<file path="config.mk">
export PLATFORM = ihp-sg13g2
export DESIGN_NAME = multicycle_controller
export DESIGN_NICKNAME = d
export VERILOG_FILES = /design/src/rtl/ctrl_pkg.sv /design/src/rtl/mc_outdec.sv /design/src/rtl/multicycle_controller.sv
export SDC_FILE = /design/constraint.sdc
export NUM_CORES = 1
export LEC_CHECK = 0
export ABC_AREA = 0
export BUFFER_PORTS_ARGS = -buffer_cell sg13g2_buf_2
export CORE_AREA = 20 20 83 86
export DETAILED_ROUTE_END_ITERATION = 8
export DIE_AREA = 0 0 103 106
export REMOVE_ABC_BUFFERS = 1
export SLEW_MARGIN = 20
export SYNTH_ARGS = -nofsm -noshare
export SYNTH_HDL_FRONTEND = slang
export SYNTH_SLANG_ARGS = --single-unit
</file>
<file path="constraint.sdc">
create_clock -name clk -period 1 [get_ports clk]
set_input_delay 0.25 -clock clk [delete_from_list [all_inputs] [get_ports clk]]
set_output_delay 0.25 -clock clk [all_outputs]
set_load 0.1 [all_outputs]
</file>
<file path="src/rtl/ctrl_pkg.sv">
`default_nettype none
// +----------------------------------------------------------------------------+
// | Package     : ctrl_pkg                                                     |
// | Description : Shared encodings for the multicycle controller: opcodes,     |
// |               FSM state enum, ALU-op codes, PC/ALU-B mux selects and the   |
// |               packed control word produced by the output decoder.         |
// | Revision    : 1.0  initial release                                         |
// +----------------------------------------------------------------------------+
package ctrl_pkg;

   // Opcode field values (5-bit)
   localparam logic [4:0] OP_RTYPE = 5'h00;
   localparam logic [4:0] OP_LW    = 5'h01;
   localparam logic [4:0] OP_SW    = 5'h02;
   localparam logic [4:0] OP_BEQ   = 5'h03;
   localparam logic [4:0] OP_ADDI  = 5'h04;
   localparam logic [4:0] OP_J     = 5'h05;
   localparam logic [4:0] OP_BNE   = 5'h06;
   localparam logic [4:0] OP_HALT  = 5'h1F;

   // ALU decoder commands
   localparam logic [3:0] ALUOP_ADD   = 4'b0000;
   localparam logic [3:0] ALUOP_SUB   = 4'b0001;
   localparam logic [3:0] ALUOP_FUNCT = 4'b0010;

   // PC source mux
   localparam logic [1:0] PCSRC_ALU    = 2'b00;
   localparam logic [1:0] PCSRC_ALUOUT = 2'b01;
   localparam logic [1:0] PCSRC_JUMP   = 2'b10;

   // ALU B source mux
   localparam logic [1:0] SRCB_B    = 2'b00;
   localparam logic [1:0] SRCB_FOUR = 2'b01;
   localparam logic [1:0] SRCB_IMM  = 2'b10;

   typedef enum logic [3:0] {
      S_FETCH  = 4'd0,
      S_DECODE = 4'd1,
      S_MEMADR = 4'd2,
      S_MEMRD  = 4'd3,
      S_MEMWB  = 4'd4,
      S_MEMWR  = 4'd5,
      S_EXEC   = 4'd6,
      S_ALUWB  = 4'd7,
      S_ADDIEX = 4'd8,
      S_ADDIWB = 4'd9,
      S_BRANCH = 4'd10,
      S_JUMP   = 4'd11,
      S_STOP   = 4'd12
   } state_t;

   typedef struct packed {
      logic       mem_req;
      logic       memread;
      logic       memwrite;
      logic       iord;
      logic       irwrite;
      logic       pcen;
      logic [1:0] pcsrc;
      logic       alusrca;
      logic [1:0] alusrcb;
      logic [3:0] aluop;
      logic       regdst;
      logic       memtoreg;
      logic       regwrite;
      logic       instr_done;
      logic       halted;
   } ctrl_t;

   // State entered after DECODE for a given opcode; anything unknown halts.
   function automatic state_t decode_target(input logic [4:0] op);
      case (op)
         OP_LW, OP_SW:   decode_target = S_MEMADR;
         OP_RTYPE:       decode_target = S_EXEC;
         OP_ADDI:        decode_target = S_ADDIEX;
         OP_BEQ, OP_BNE: decode_target = S_BRANCH;
         OP_J:           decode_target = S_JUMP;
         default:        decode_target = S_STOP;
      endcase
   endfunction

endpackage
`default_nettype wire

</file>
<file path="src/rtl/mc_outdec.sv">
`default_nettype none
// +----------------------------------------------------------------------------+
// | Module      : mc_outdec                                                    |
// | Description : Combinational control-word decode for the multicycle         |
// |               controller. Mostly a Moore decode of the state; FETCH,       |
// |               MEMWR and BRANCH additionally look at mem_ready / zero.      |
// | Ports       : i_state     current FSM state                                |
// |               i_zero      ALU zero flag                                    |
// |               i_mem_ready shared memory completed this cycle               |
// |               i_bne       branch in flight is BNE (else BEQ)               |
// |               o_ctrl      full datapath control word                       |
// | Revision    : 1.0  initial release                                         |
// +----------------------------------------------------------------------------+
module mc_outdec
   import ctrl_pkg::*;
(
   input  state_t i_state,
   input  logic   i_zero,
   input  logic   i_mem_ready,
   input  logic   i_bne,
   output ctrl_t  o_ctrl
);

   logic w_pcwrite;
   logic w_branch;
   logic w_cond;

   // BEQ takes the branch on zero, BNE on not-zero.
   assign w_cond = i_bne ? ~i_zero : i_zero;

   always_comb begin
      o_ctrl    = '0;
      w_pcwrite = 1'b0;
      w_branch  = 1'b0;
      case (i_state)
         S_FETCH: begin
            o_ctrl.mem_req = 1'b1;
            o_ctrl.memread = 1'b1;
            o_ctrl.alusrcb = SRCB_FOUR;
            o_ctrl.aluop   = ALUOP_ADD;
            o_ctrl.pcsrc   = PCSRC_ALU;
            // IR load and PC+4 only happen once the fetch actually returns.
            if (i_mem_ready) begin
               o_ctrl.irwrite = 1'b1;
               w_pcwrite      = 1'b1;
            end
         end
         S_DECODE: begin
            // Branch target precomputed into ALUOut while decoding.
            o_ctrl.alusrcb = SRCB_IMM;
            o_ctrl.aluop   = ALUOP_ADD;
         end
         S_MEMADR: begin
            o_ctrl.alusrca = 1'b1;
            o_ctrl.alusrcb = SRCB_IMM;
            o_ctrl.aluop   = ALUOP_ADD;
         end
         S_MEMRD: begin
            o_ctrl.mem_req = 1'b1;
            o_ctrl.memread = 1'b1;
            o_ctrl.iord    = 1'b1;
         end
         S_MEMWB: begin
            o_ctrl.regwrite   = 1'b1;
            o_ctrl.memtoreg   = 1'b1;
            o_ctrl.instr_done = 1'b1;
         end
         S_MEMWR: begin
            o_ctrl.mem_req    = 1'b1;
            o_ctrl.memwrite   = 1'b1;
            o_ctrl.iord       = 1'b1;
            o_ctrl.instr_done = i_mem_ready;
         end
         S_EXEC: begin
            o_ctrl.alusrca = 1'b1;
            o_ctrl.alusrcb = SRCB_B;
            o_ctrl.aluop   = ALUOP_FUNCT;
         end
         S_ALUWB: begin
            o_ctrl.regwrite   = 1'b1;
            o_ctrl.regdst     = 1'b1;
            o_ctrl.instr_done = 1'b1;
         end
         S_ADDIEX: begin
            o_ctrl.alusrca = 1'b1;
            o_ctrl.alusrcb = SRCB_IMM;
            o_ctrl.aluop   = ALUOP_ADD;
         end
         S_ADDIWB: begin
            o_ctrl.regwrite   = 1'b1;
            o_ctrl.instr_done = 1'b1;
         end
         S_BRANCH: begin
            o_ctrl.alusrca    = 1'b1;
            o_ctrl.alusrcb    = SRCB_B;
            o_ctrl.aluop      = ALUOP_SUB;
            o_ctrl.pcsrc      = PCSRC_ALUOUT;
            w_branch          = 1'b1;
            o_ctrl.instr_done = 1'b1;
         end
         S_JUMP: begin
            o_ctrl.pcsrc      = PCSRC_JUMP;
            w_pcwrite         = 1'b1;
            o_ctrl.instr_done = 1'b1;
         end
         S_STOP: begin
            o_ctrl.halted = 1'b1;
         end
         default: ;
      endcase
      o_ctrl.pcen = w_pcwrite | (w_branch & w_cond);
   end

endmodule
`default_nettype wire

</file>
<file path="src/rtl/multicycle_controller.sv">
`default_nettype none
// +----------------------------------------------------------------------------+
// | Module      : multicycle_controller                                        |
// | Description : Multicycle control FSM for the 5-bit-opcode CPU. Sequences   |
// |               fetch/decode/execute/memory/writeback over a shared memory   |
// |               and ALU, stalls on mem_ready, halts on HALT/illegal opcode.  |
// | Ports       : clk, reset_n (async active-low)                              |
// |               op, zero, mem_ready                       -- inputs          |
// |               mem_req, memread, memwrite, iord, irwrite, pcen, pcsrc,      |
// |               alusrca, alusrcb, aluop, regdst, memtoreg, regwrite,         |
// |               instr_done, halted                        -- control outputs |
// | Revision    : 1.0  initial release                                         |
// +----------------------------------------------------------------------------+
module multicycle_controller
   import ctrl_pkg::*;
(
   input  logic       clk,
   input  logic       reset_n,
   input  logic [4:0] op,
   input  logic       zero,
   input  logic       mem_ready,
   output logic       mem_req,
   output logic       memread,
   output logic       memwrite,
   output logic       iord,
   output logic       irwrite,
   output logic       pcen,
   output logic [1:0] pcsrc,
   output logic       alusrca,
   output logic [1:0] alusrcb,
   output logic [3:0] aluop,
   output logic       regdst,
   output logic       memtoreg,
   output logic       regwrite,
   output logic       instr_done,
   output logic       halted
);

   state_t r_state;
   state_t w_next;
   logic   r_bne;
   ctrl_t  w_ctrl;

   // op is only trusted in DECODE, so the BEQ/BNE distinction needed in
   // BRANCH is captured there rather than re-read from the live opcode.
   always_ff @(posedge clk or negedge reset_n) begin
      if (!reset_n) begin
         r_state <= S_FETCH;
         r_bne   <= 1'b0;
      end else begin
         r_state <= w_next;
         if (r_state == S_DECODE) begin
            r_bne <= (op == OP_BNE);
         end
      end
   end

   always_comb begin
      w_next = r_state;
      case (r_state)
         S_FETCH:  w_next = mem_ready ? S_DECODE : S_FETCH;
         S_DECODE: w_next = decode_target(op);
         S_MEMADR: w_next = (op == OP_SW) ? S_MEMWR : S_MEMRD;
         S_MEMRD:  w_next = mem_ready ? S_MEMWB : S_MEMRD;
         S_MEMWB:  w_next = S_FETCH;
         S_MEMWR:  w_next = mem_ready ? S_FETCH : S_MEMWR;
         S_EXEC:   w_next = S_ALUWB;
         S_ALUWB:  w_next = S_FETCH;
         S_ADDIEX: w_next = S_ADDIWB;
         S_ADDIWB: w_next = S_FETCH;
         S_BRANCH: w_next = S_FETCH;
         S_JUMP:   w_next = S_FETCH;
         S_STOP:   w_next = S_STOP;
         default:  w_next = S_FETCH;
      endcase
   end

   mc_outdec u_outdec (
      .i_state     (r_state),
      .i_zero      (zero),
      .i_mem_ready (mem_ready),
      .i_bne       (r_bne),
      .o_ctrl      (w_ctrl)
   );

   assign mem_req    = w_ctrl.mem_req;
   assign memread    = w_ctrl.memread;
   assign memwrite   = w_ctrl.memwrite;
   assign iord       = w_ctrl.iord;
   assign irwrite    = w_ctrl.irwrite;
   assign pcen       = w_ctrl.pcen;
   assign pcsrc      = w_ctrl.pcsrc;
   assign alusrca    = w_ctrl.alusrca;
   assign alusrcb    = w_ctrl.alusrcb;
   assign aluop      = w_ctrl.aluop;
   assign regdst     = w_ctrl.regdst;
   assign memtoreg   = w_ctrl.memtoreg;
   assign regwrite   = w_ctrl.regwrite;
   assign instr_done = w_ctrl.instr_done;
   assign halted     = w_ctrl.halted;

endmodule
`default_nettype wire

</file>
==> results.md, run 1 <==
Floorplanning:
- The core region is between 3000 and 4000 µm².
- The flow inserted 0 tap cells.
- During I/O placement, the number of pins put on the boundary was 29.
- The floorplan step defined a die boundary enclosing 10,920 µm².
- The initial core utilization is 29.23%.
- In this run the horizontal extent of the chip is approximately 100 µm.
- From bottom edge to top edge, the die measures 106 µm.
- The number of placement rows is 16.

Place:
- In this run the tool buffered the top-level ports with 26 buffer cells.
- Summing all placed instances gives a cell area of about 2200 µm².
- Routability-driven placement finished with a final weighted congestion of approximately 0.53.
- The wire-length estimate of the detail-placed layout is 3016 µm.
- The placement-stage worst setup slack is -116.5 ps.

Timing:
- The number of max-slew violations in the final report is 0.
- The worst clock skew on the final layout is 3.226 ps.
- The number of max-fanout violations in the final report is 0.
- The final critical path takes up 121.6% of the cycle.
- Setup repair after global routing could not meet its margin everywhere.
- The slew at the pin with the worst max-slew slack is 149.8 ps.
- For the finished layout, the period the worst path requires is 1216 ps.
- The maximum frequency from static timing analysis is ~800 MHz.
- Setup violations remaining at the end of the flow were counted as 19.
- Once routing completed, OpenROAD measured the worst setup slack at -215.8 ps.
- Hold is met by 314.8 ps.
- The final hold violation count is 0.
- The worst slew margin relative to its limit is around 94%.

Critical path:
- The maximum fanout count along the critical path is 5.
- The startpoint-to-endpoint class of the critical path is flop to output pin.
- The critical path's top delay family is buffers and inverters.
- The delay of the slowest cell on the worst path is 200 ps.
- The type of element launching the critical path is a flop.
- The critical path goes through buf_2 > xor2_1 > buf_1 > a221oi_1 > buf_2 > buf_16.
- The category of the worst setup path capture point is an output pin.
- The worst-path cell with the longest stage delay is sg13g2_dfrbpq_2.
- The worst path required time is around 750 ps.
- The critical path contains buffers and inverters numbering 4 combined.
- At the worst endpoint, the arrival time is between 900 and 1000 ps.
- Among the stages of the critical path, the cell type that occurs most often is sg13g2_buf_2.

Routing:
- The post-detailed-route DRC marker count is 0.
- The vias per cell is 5.890.
- The first-pass detailed-route iteration total is 4.
- The final routed wire length divided by cell count is 24.91 µm.
- The count of antenna-violating nets left after detailed routing is 0.
- The routed layout has ~970 vias.
- After detailed routing, the total wire length is 4086 µm.
- The first routing iteration left 71 violations.

Global routing:
- The total routing resource utilization after global routing is under 10%.
- The first global-routing pass estimated 5666 µm of wire.
- The initial antenna violation count is 0.
- The via count of the first global-routing pass was slightly above 800.
- Entering global routing, the biggest net connects 8 pins.
- The total overflow reported by the global router is 0.

Clocking:
- The clock passes through at most 2 buffers.
- TritonCTS built the clock tree.
- In this run the number of H-tree levels came out at 1.
- In this run, CTS created clock tree buffers numbering 3.
- After clock tree synthesis, the clock-pin slew on the worst setup and hold paths is 40 ps.
- The master cell of the clock root buffer is sg13g2_buf_2.
- The tree built by TritonCTS fans out to 5 sinks.
- The count of hold buffers inserted by post-cts repair is 0.
- The insertion delay to the later sink of the worst-skew pair is 140 ps.

Logic synthesis:
- After synthesis, the netlist uses 27 different library cells.
- For this run, the number of Yosys warnings is 1.
- The mean instance size in the synthesized netlist is 11.37 µm².
- Synthesis produced a netlist whose cell count is 97.
- The number of synthesized register bits is 5.
- For this run, the register share of the synthesized area comes to 22.21%.
- The area of the mapped netlist is 1103 µm².

Power:
- The maximum resistive drop on vdd is 15,110 µV.
- The cell area power density is 1625 nW/µm².
- For this design the static power due to leakage is roughly 120 nW.

Cells and area:
- The total of fill cells in the finished design is 193.
- The count of inserted antenna diode cells is 0.
- For this run, the share of the core covered by cells in the final layout is 65.82%.
- The finished cells cover 2484 µm².
- The net count of the finished layout is 174.
- Compared with the post-synthesis result, the final layout area differs by 125.2%.
- The fraction of final layout cells sized beyond drive strength 1 is about half.

Run:
- Max-cap violations in this run came to 0.

Hold path:
- The type of the tightest min-delay check is primary input to async pin.

Outcome:
- The final reports fail on negative setup slack.
- The flow ran to the end, but the final reports show violations.
==> through the flow <==
stage                     TNS (ps)  power, mW  std cells
after global placement      -667.3      3.511        151
after CTS                    -2249      3.840        158
after detailed placement     -1015      3.556        151
final                        -2720      4.035        164
after floorplan              -9525      1.880         89
after global routing         -3561      4.170        164
==> worst register-to-register path, stage delays in order, from the launching register on <==
cell,delay (ps)
sg13g2_dfrbpq_2,200
sg13g2_buf_8,80
sg13g2_buf_4,100
sg13g2_buf_2,100
sg13g2_nand2b_1,90
sg13g2_o21ai_1,130
sg13g2_a22oi_1,90
sg13g2_o21ai_1,80
==> repair_timing <==
action	4_1_cts	5_1_grt
gates resized for setup	30	16
endpoints found under the setup margin	21	23
pin swaps	10	8
setup buffers	3	9
==> metal layers <==
| metal | wire length [µm] | track usage [%] | vias up | part of all wire (%) |
|---|---|---|---|---|
| Metal1 | - | - | 459 | - |
| Metal3 | 1271 | 5.398 | 66 | 31 |
| Metal2 | 2440 | 15.59 | 441 | 60 |
| Metal5 | 0 | 0 | - | 0 |
| Metal4 | 375 | 0 | 0 | 9.2 |
==> report_power, final <==
part	switching, mW	internal (mW)	total (mW)
Combinational	1.81	1.66	3.47
Clock	0.0508	0.0618	0.113
Sequential	0.0643	0.388	0.452
==> logic make-up after synthesis <==
kind of cell,Yosys count,synth area share (%)
compound gates,18,16.60
xor+xnor,3,3.948
buf+inv,14,11.19
flops,5,22.21
other cells,1,0.6580
simple gates,56,45.40
==> sequential cells by signal (all words and copies together) (netlist names) <==
name / cells
r_state: 4
r_bne: 1
==> cell type report <==
| class | instances | area [µm²] | share of cell area (%) |
|---|---|---|---|
| clock inverter | 1 | 5.443 | 0.2191 |
| multi-input combinational | 77 | 814.7 | 32.80 |
| clock buffer | 3 | 27.22 | 1.096 |
| inverter | 5 | 29.03 | 1.169 |
| timing repair buffer | 71 | 1341 | 53.98 |
| sequential | 5 | 252.2 | 10.15 |
| tie | 2 | 14.52 | 0.5844 |
==> cell usage after synthesis, drive strengths merged <==
master	n	area (µm²)
tielo	1	7.258
nand2	5	36.29
nand2b	7	68.95
nor2b	4	36.29
o21ai	8	72.58
dfrbpq	5	244.9
a22oi	3	32.55
buf	9	96.16
and2	7	63.50
inv	5	27.22
xnor2	2	29.03
a21oi	4	36.29
nand3b	1	12.70
xor2	1	14.52
a221oi	2	29.03
nand3	7	63.50
nand4	2	21.77
nor3	7	70.76
a21o	1	12.70
nor2	14	101.6
and3	1	12.70
or3	1	12.70
==> cells in the final DEF, fill, tap and decap left out, types with 2 or more instances in the layout <==
cell type / n
sg13g2_nor2_2: 8
sg13g2_buf_2: 27
sg13g2_nor2b_1: 3
sg13g2_nand2b_2: 2
sg13g2_buf_8: 5
sg13g2_and2_2: 3
sg13g2_buf_4: 2
sg13g2_inv_1: 5
sg13g2_buf_16: 18
sg13g2_o21ai_1: 8
sg13g2_a221oi_1: 2
sg13g2_a21oi_2: 2
sg13g2_nand2b_1: 5
sg13g2_xnor2_1: 2
sg13g2_nor3_1: 2
sg13g2_a21oi_1: 2
sg13g2_nor2_1: 6
sg13g2_a22oi_1: 3
sg13g2_nand4_1: 2
sg13g2_nand2_1: 4
sg13g2_nor3_2: 5
sg13g2_buf_1: 22
sg13g2_dfrbpq_2: 4
sg13g2_and2_1: 4
sg13g2_tielo: 2
sg13g2_nand3_1: 7
==> path summary, 6_finish.rpt <==
| path | start | to | slack (ps) | cells past startpoint |
|---|---|---|---|---|
| max in group asynchronous | reset_n | r_bne$_DFFE_PN0P_ | 660 | 1 |
| hold reg to reg | r_bne$_DFFE_PN0P_ | r_bne$_DFFE_PN0P_ | 340 | 2 |
| hold / removal | reset_n | r_state[1]$_DFF_PN0_ | 310 | 1 |
| setup reg to reg | r_state[2]$_DFF_PN0_ | r_state[2]$_DFF_PN0_ | 0 | 7 |
| setup / recovery | r_state[3]$_DFF_PN0_ | instr_done | -220 | 6 |
| min in group clk | op[2] | r_bne$_DFFE_PN0P_ | 320 | 3 |
Power figures use the tool's default switching activity.
==> run 2: changes to the inputs <==
--- a/config.mk
+++ b/config.mk
@@ -7,9 +7,12 @@
 export LEC_CHECK = 0
 export ABC_AREA = 0
 export BUFFER_PORTS_ARGS = -buffer_cell sg13g2_buf_2
+export CELL_PAD_IN_SITES_DETAIL_PLACEMENT = 1
+export CELL_PAD_IN_SITES_GLOBAL_PLACEMENT = 1
 export CORE_AREA = 20 20 83 86
 export DETAILED_ROUTE_END_ITERATION = 8
 export DIE_AREA = 0 0 103 106
+export PLACE_DENSITY_LB_ADDON = 0.1
 export REMOVE_ABC_BUFFERS = 1
 export SLEW_MARGIN = 20
 export SYNTH_ARGS = -nofsm -noshare
==> run 2 against run 1 <==
Against the previous run: the flow still finishes with violations (negative setup slack); die area is the same; combinational power is 3% higher; hold slack improved by 6.7 ps; non-clock buffer count grew 5.
==> results.md, run 2 (synthesis gave the netlist of run 1 again) <==
Cells and area:
- The finished layout cell area is 2531 µm² (was 2484 µm²).
- The area added between synthesis and finish is 129.4% (was 125.2%).
- Commonest non-fill, non-tap cells in the layout: 29 x sg13g2_buf_1, 25 x sg13g2_buf_2, 18 x sg13g2_buf_16, 8 x sg13g2_nor2_2, 8 x sg13g2_o21ai_1 (was 27 x sg13g2_buf_2, 22 x sg13g2_buf_1, 18 x sg13g2_buf_16, 8 x sg13g2_nor2_2, 8 x sg13g2_o21ai_1).
- The number of flip-flops in the largest register is 4 (unchanged).
- Top Registers: r_state x4, r_bne x1 (unchanged).
- The number of non-filler instances in the completed layout is 169 (was 164).
- The net count of the finished layout is 179 (was 174).
- The combined area of the multi-input logic cells is 818.3 µm² (was 814.7 µm²).
- The area of all sequential standard cells is 252.2 µm² (unchanged).
- The register containing the most flip-flops in the final layout was r_state (unchanged).
- The count of inserted antenna diode cells is 0 (unchanged).
- The most common cell after layout, fill and taps aside was sg13g2_buf_1 (was sg13g2_buf_2).
- The fraction of final layout cells sized beyond drive strength 1 is 47.34% (was 48.78%).
- The total of fill cells in the finished design was 246 (was 193).

Floorplanning:
- The overall die area is 10,920 µm² (unchanged).
- The placeable core area is 3774 µm² (unchanged).
- The die outline width came to 103 µm (unchanged).
- The initial core utilization came to 29.23% (unchanged).
- The tap cell instance count is 0 (unchanged).
- The I/O pin count is 29 (unchanged).
- The number of placement rows was 16 (unchanged).
- The overall die height is 106 µm (unchanged).

Hold path:
- The type of the tightest min-delay check is primary input to async pin (unchanged).

Power:
- The cell area power density is 1634 nW/µm² (was 1625 nW/µm²).
- The maximum resistive drop on vdd is 16,880 µV (was 15,110 µV).
- The leakage power figure is 94.60 nW (was 115.2 nW).
- The final total power is 4.137 mW (was 4.035 mW).

Timing:
- The slew at the pin with the worst max-slew slack is 162.7 ps (was 149.8 ps).
- The number of max-fanout violations in the final report is 0 (unchanged).
- The worst slew margin relative to its limit is 93.51% (was 94.02%).
- The maximum frequency from static timing analysis is 811.9 MHz (was 822.5 MHz).
- The final critical-path setup slack is -231.8 ps (was -215.8 ps).
- The final hold violation count is 0 (unchanged).
- The number of setup violations in the final report is 20 (was 19).
- The tightest hold margin is 321.5 ps (was 314.8 ps).
- The number of max-slew violations in the final report came to 0 (unchanged).
- The fraction of the cycle the final worst path needs was 123.2% (was 121.6%).
- The worst clock skew on the final layout came to 0.05408 ps (was 3.226 ps).
- The final period demand of the worst path is 1232 ps (was 1216 ps).
- Setup repair after global routing missed its margin: yes (unchanged).

Critical path:
- The delay of the slowest cell on the worst path is 230 ps (was 200 ps).
- The worst path required time is 750 ps (about the same).
- Cells along the critical path: inv_2 > nand2_1 > nand3_1 > a21oi_2 > buf_16 (was buf_2 > xor2_1 > buf_1 > a221oi_1 > buf_2 > buf_16).
- The category of the worst setup path capture point was an output pin (unchanged).
- The first element of the critical path is r_state[0]$_DFF_PN0_ (was r_state[3]$_DFF_PN0_).
- The capture instance of the worst register-to-register path is r_state[2]$_DFF_PN0_ (unchanged).
- The maximum fanout count along the critical path is 7 (was 5).
- The critical register-to-register path startpoint is r_state[3]$_DFF_PN0_ (was r_state[2]$_DFF_PN0_).
- The count of cells along the worst register-to-register path came to 10 (was 7).
- The worst-path cell with the longest stage delay is sg13g2_dfrbpq_2 (unchanged).
- The critical path's top delay family is flip-flops (was buffers and inverters).
- The type of element launching the critical path is a flop (unchanged).
- The arrival time of data at the critical path endpoint was 980 ps (was 970 ps).
- The worst path buffer plus inverter count came to 2 (was 4).
- The startpoint-to-endpoint class of the critical path is flop to output pin (unchanged).
- The reg2reg setup slack is -120 ps (was 0 ps).

Place:
- The count of input and output buffers is 26 (unchanged).
- The placement-stage worst setup slack is -158.9 ps (was -116.5 ps).
- The last weighted congestion value of the routability-driven placer is 0.5257 (was 0.5334).
- The area after detailed placement is 2199 µm² (was 2208 µm²).
- The cell count after placement is 152 (was 151).
- The sum of net half-perimeters after detailed placement was 3149 µm (was 3016 µm).

Routing:
- The final wirelength is 4614 µm (was 4086 µm).
- The wire length on Metal3 is 1678 µm (was 1271 µm).
- The final routed wire length divided by cell count is 27.30 µm (was 24.91 µm).
- The highest routing layer actually used was Metal4 (unchanged).
- The first-pass detailed-route iteration total is 4 (unchanged).
- The count of antenna-violating nets left after detailed routing was 0 (unchanged).
- The Metal2 wire length is 2853 µm (was 2440 µm).
- The vias per cell is 5.402 (was 5.890).
- The total via count after detailed routing is 913 (was 966).
- The first-iteration detailed-routing DRC count was 71 (unchanged).
- The post-detailed-route DRC marker count was 0 (unchanged).
- The length of routed Metal4 wiring came to 81 µm (was 375 µm).

Clocking:
- The buffer depth of the longest clock path is 2 (unchanged).
- The CTS tree is done (unchanged).
- The maximum level of the CTS H-tree came to 1 (unchanged).
- The master cell of the clock root buffer is sg13g2_buf_2 (unchanged).
- The insertion delay to the later sink of the worst-skew pair is 140 ps (about the same).
- The number of buffers inserted during clock tree synthesis came to 3 (unchanged).
- The TritonCTS sink count is 5 (unchanged).
- The clock transition time at the flip-flop clock pins of the worst setup and hold paths is 40 ps (about the same).

Outcome:
- Violations in the final reports: negative setup slack (unchanged).
- Status: complete, but fails checks (unchanged).

Global routing:
- The initial antenna violation count is 0 (unchanged).
- The global-route wire length before repair came to 6775 µm (was 5666 µm).
- The total routing resource utilization after global routing is 5.770% (was 4.845%).
- The total overflow reported by the global router is 0 (unchanged).
- The via count of the first global-routing pass came to 967 (was 829).
- The pin count of the biggest net entering global routing is 8 (unchanged).

Run:
- The max-cap violation count was 0 (unchanged).
## run 2: changes by cell type in the layout (fill, tap and decap cells not counted), moves of 2 or more
cell	previous run	this run
sg13g2_nand2_2	1	3
sg13g2_nand2_1	4	2
sg13g2_buf_2	27	25
sg13g2_buf_1	22	29
## run 2: how the worst max path moves through the flow
stage,depth (start not counted),endpoint
6_report,5,pcen
5_1_grt,5,pcen
4_1_cts,7,iord
3_5_place_dp,5,instr_done
3_3_place_gp,5,pcsrc[0]
2_1_floorplan,4,regwrite
## run 2: timing repair
| action | CTS | global route |
|---|---|---|
| hold buffers | 0 | 0 |
| setup buffers | 13 | 5 |
| endpoints found under the setup margin | 18 | 21 |
| hold endpoints to repair | 0 | 0 |
| pin swaps | 10 | 12 |
| gates resized for setup | 39 | 11 |
## run 2: area by class of cell
cell class,count,area share (%)
Timing Repair Buffer,76,54.62
Multi-Input combinational cell,77,32.33
Sequential cell,5,9.964
Inverter,5,1.219
Clock buffer,3,1.075
Tie cell,2,0.5735
Clock inverter,1,0.2151
## run 2: through the flow
| stage | utilization [%] | setup TNS [ps] |
|---|---|---|
| floorplan | - | -9525 |
| global placement | 58.27 | -714.3 |
| detailed placement | 58.27 | -1383 |
| CTS | 65.87 | -2719 |
| global route | 67.07 | -4274 |
| finish | 67.07 | -2945 |
## run 2: per-layer routing
metal   vias to the layer above  track usage [%]
Metal5                        -                0
Metal1                      468                -
Metal2                      429            16.92
Metal3                       16            7.604
Metal4                        0                0
## run 2: report_power, final
| part | internal [mW] | switching [mW] | total, mW |
|---|---|---|---|
| Clock | 0.0618 | 0.0500 | 0.112 |
| Combinational | 1.70 | 1.86 | 3.56 |
| Sequential | 0.388 | 0.0738 | 0.462 |
## run 2: worst reg2reg max path, delay by kind of cell, from the launching register on
family                 cells  stage delay, ps
buffers and inverters      6             460
flip-flops                 1             210
AND/OR/NAND/NOR            2             190
AO/OA/AOI/OAI              2             130
==> run 3: changes to the inputs <==
--- a/config.mk
+++ b/config.mk
@@ -14,6 +14,7 @@
 export DIE_AREA = 0 0 103 106
 export PLACE_DENSITY_LB_ADDON = 0.1
 export REMOVE_ABC_BUFFERS = 1
+export SKIP_CTS_REPAIR_TIMING = 1
 export SLEW_MARGIN = 20
 export SYNTH_ARGS = -nofsm -noshare
 export SYNTH_HDL_FRONTEND = slang
==> constraint.sdc (replaced) <==
create_clock -name clk -period 1.3 [get_ports clk]
set_input_delay 0.325 -clock clk [delete_from_list [all_inputs] [get_ports clk]]
set_output_delay 0.325 -clock clk [all_outputs]
set_load 0.1 [all_outputs]
==> run 3 against run 2 <==
Against the previous run: the flow now finishes without violations; hold slack got worse by 1.8 ps; clock skew rose by 3.2 ps; non-clock buffer count fell by 29; register-to-register slack improved by 480 ps; sequential share of layout area rose by 2.0 points; sequential cell count did not move; largest cell class unchanged; via count fell by 15%; sequential power fell by 22%.
==> results.md, run 3 (synthesis gave the netlist of run 1 again) <==
Critical path:
- The type of element launching the critical path is a flop (unchanged).
- Cells along the critical path: buf_8 > nand2b_2 > o21ai_1 > a21o_1 > buf_16 (was inv_2 > nand2_1 > nand3_1 > a21oi_2 > buf_16).
- The worst path buffer plus inverter count is 2 (unchanged).
- The startpoint-to-endpoint class of the critical path is flop to output pin (unchanged).
- The worst-path cell with the longest stage delay is sg13g2_dfrbpq_2 (unchanged).
- The critical register-to-register path startpoint is r_state[3]$_DFF_PN0_ (unchanged).
- The reg2reg setup slack is 360 ps (was -120 ps).
- The first element of the critical path is r_state[2]$_DFF_PN0_ (was r_state[0]$_DFF_PN0_).
- The capture instance of the worst register-to-register path was r_bne$_DFFE_PN0P_ (was r_state[2]$_DFF_PN0_).
- The category of the worst setup path capture point is an output pin (unchanged).
- The delay of the slowest cell on the worst path came to 210 ps (was 230 ps).
- The critical path endpoint is regwrite (was pcen).
- The path length in cells of the critical path was 5 (unchanged).
- The worst path required time is 980 ps (was 750 ps).
- The count of cells along the worst register-to-register path is 5 (was 10).
- The critical path's top delay family is compound AO/OA/AOI/OAI gates (was flip-flops).
- The arrival time of data at the critical path endpoint is 970 ps (was 980 ps).
- The maximum fanout count along the critical path came to 8 (was 7).

Global routing:
- The global-route wire length before repair is 5371 µm (was 6775 µm).
- The via count of the first global-routing pass is 790 (was 967).
- The pin count of the biggest net entering global routing is 9 (was 8).
- The total routing resource utilization after global routing is 4.479% (was 5.770%).
- The Metal4 track utilization from global routing is 0% (unchanged).
- The Metal2 track utilization from global routing is 13.61% (was 16.92%).
- The total overflow reported by the global router is 0 (unchanged).
- The initial antenna violation count is 0 (unchanged).
- The layer with the highest usage after global routing is Metal2 (unchanged).
- The Metal3 usage in global routing is 5.563% (was 7.604%).

Floorplanning:
- The initial core utilization is 29.23% (unchanged).
- The overall die area is 10,920 µm² (unchanged).
- The overall die height is 106 µm (unchanged).
- The die outline width is 103 µm (unchanged).
- The number of placement rows is 16 (unchanged).
- The tap cell instance count is 0 (unchanged).
- The placeable core area was 3774 µm² (unchanged).
- The I/O pin count is 29 (unchanged).

Clocking:
- The clock transition time at the flip-flop clock pins of the worst setup and hold paths is 40 ps (about the same).
- The CTS tree was done (unchanged).
- The master cell of the clock root buffer is sg13g2_buf_2 (unchanged).
- The maximum level of the CTS H-tree came to 1 (unchanged).
- The insertion delay to the later sink of the worst-skew pair was 140 ps (about the same).
- The number of buffers inserted during clock tree synthesis is 3 (unchanged).
- The buffer depth of the longest clock path was 2 (unchanged).
- The TritonCTS sink count is 5 (unchanged).

Routing:
- The count of antenna-violating nets left after detailed routing was 0 (unchanged).
- The first-pass detailed-route iteration total is 4 (unchanged).
- The final routed wire length divided by cell count is 24.94 µm (was 27.30 µm).
- The total via count after detailed routing was 780 (was 913).
- The final wirelength is 3492 µm (was 4614 µm).
- The vias per cell is 5.571 (was 5.402).
- The first-iteration detailed-routing DRC count is 46 (was 71).
- The post-detailed-route DRC marker count is 0 (unchanged).

Cells and area:
- The combined area of the multi-input logic cells is 776.6 µm² (was 818.3 µm²).
- The net count of the finished layout is 150 (was 179).
- The register containing the most flip-flops in the final layout is r_state (unchanged).
- The area added between synthesis and finish is 91.12% (was 129.4%).
- The fraction of final layout cells sized beyond drive strength 1 is 42.14% (was 47.34%).
- The area of all sequential standard cells came to 252.2 µm² (unchanged).
- The total of fill cells in the finished design was 258 (was 246).
- Top Registers: r_state x4, r_bne x1 (unchanged).
- The most common cell after layout, fill and taps aside is sg13g2_buf_2 (was sg13g2_buf_1).
- The number of non-filler instances in the completed layout was 140 (was 169).
- The number of flip-flops in the largest register is 4 (unchanged).
- Commonest non-fill, non-tap cells in the layout: 18 x sg13g2_buf_2, 15 x sg13g2_buf_16, 11 x sg13g2_buf_1, 8 x sg13g2_nor2_1, 8 x sg13g2_o21ai_1 (was 29 x sg13g2_buf_1, 25 x sg13g2_buf_2, 18 x sg13g2_buf_16, 8 x sg13g2_nor2_2, 8 x sg13g2_o21ai_1).
- The count of inserted antenna diode cells came to 0 (unchanged).

Place:
- The count of input and output buffers is 26 (unchanged).
- The sum of net half-perimeters after detailed placement is 2904 µm (was 3149 µm).
- The cell count after placement is 129 (was 152).
- The last weighted congestion value of the routability-driven placer came to 0.5250 (was 0.5257).

Timing:
- The final sum of negative setup slack is 0 ps (was -2945 ps).
- Setup repair after global routing missed its margin: yes (unchanged).
- The final hold violation count was 0 (unchanged).
- The number of max-slew violations in the final report came to 0 (unchanged).
- The slew at the pin with the worst max-slew slack was 215.3 ps (was 162.7 ps).
- The worst path in the final design needs a cycle of 1292 ps, including I/O delays and setup.
- The maximum frequency from static timing analysis is 774.0 MHz.
- The number of max-fanout violations in the final report was 0 (unchanged).
- The worst slew margin relative to its limit is 91.41% (was 93.51%).
- The worst clock skew on the final layout is 3.272 ps (was 0.05408 ps).
- The number of setup violations in the final report is 0 (was 20).
- The tightest hold margin came to 319.7 ps (was 321.5 ps).
- In the finished design, the share of the clock period the worst path needs comes to 99.38%.

Power:
- The maximum resistive drop on vdd is 8181 µV (was 16,880 µV).
- The leakage power figure is 117.1 nW (was 94.60 nW).
- The cell area power density came to 1271 nW/µm² (was 1634 nW/µm²).

Run:
- The max-cap violation count is 0 (unchanged).

Outcome:
- Status: complete, no violations (was complete, but fails checks).

Hold path:
- The type of the tightest min-delay check is flop to flop (was primary input to async pin).
-- run 3: cell types whose count changed in the layout (fill, tap and decap cells not counted), moves of 3 or more --
cell            change
sg13g2_buf_1       -18
sg13g2_buf_8        -4
sg13g2_nor3_2       -3
sg13g2_buf_2        -7
sg13g2_nor3_1       +3
sg13g2_nand2_1      +3
sg13g2_buf_4        +3
sg13g2_nand2_2      -3
sg13g2_buf_16       -3
-- run 3: cell type report --
cell class | count | area share [%]
repair buffers | 47 | 47.50
clock inverters | 1 | 0.2582
tie cells | 2 | 0.6885
flip-flops and latches | 5 | 11.96
inverters | 5 | 1.463
clock buffers | 3 | 1.291
multi-input cells | 77 | 36.83
-- run 3: worst register-to-register path: stages, from the launching register on --
cell             delay, ps
sg13g2_dfrbpq_2        230
sg13g2_buf_4           110
sg13g2_buf_1           100
sg13g2_nor3_2          170
sg13g2_nand4_1         150
sg13g2_o21ai_1          50
-- run 3: worst min path at each step --
stage	startpoint	endpoint	slack, ps	cells past startpoint
after floorplan	r_bne$_DFFE_PN0P_	r_bne$_DFFE_PN0P_	280	2
after global placement	r_bne$_DFFE_PN0P_	r_bne$_DFFE_PN0P_	320	2
after detailed placement	r_bne$_DFFE_PN0P_	r_bne$_DFFE_PN0P_	320	2
after CTS	r_bne$_DFFE_PN0P_	r_bne$_DFFE_PN0P_	330	2
after global routing	r_bne$_DFFE_PN0P_	r_bne$_DFFE_PN0P_	350	2
final	r_bne$_DFFE_PN0P_	r_bne$_DFFE_PN0P_	320	2
-- run 3: routing by layer --
metal / routed length, µm / up-vias / part of all wire, %
Metal3: 1320 / 11 / 38
Metal4: 53 / 0 / 1.5
Metal2: 2118 / 359 / 61
Metal1: - / 410 / -
Metal5: 0 / - / 0
-- run 3: stage by stage --
step	setup slack (ps)	instance area, µm²	utilization [%]	total power [mW]
global route	-61.19	2108	55.87	2.797
floorplan	-1028	1014	-	1.446
finish	8.076	2108	55.87	2.679
CTS	-95.72	1938	51.35	2.495
global placement	77.39	1905	50.48	2.373
detailed placement	49.22	1905	50.48	2.405
-- run 3: report_power, final --
| group | switching (mW) | total (mW) | internal, mW |
|---|---|---|---|
| logic | 1.27 | 2.23 | 0.968 |
| registers | 0.0616 | 0.360 | 0.299 |
| clock network | 0.0381 | 0.0856 | 0.0475 |
| total | 1.37 | 2.68 | 1.31 |
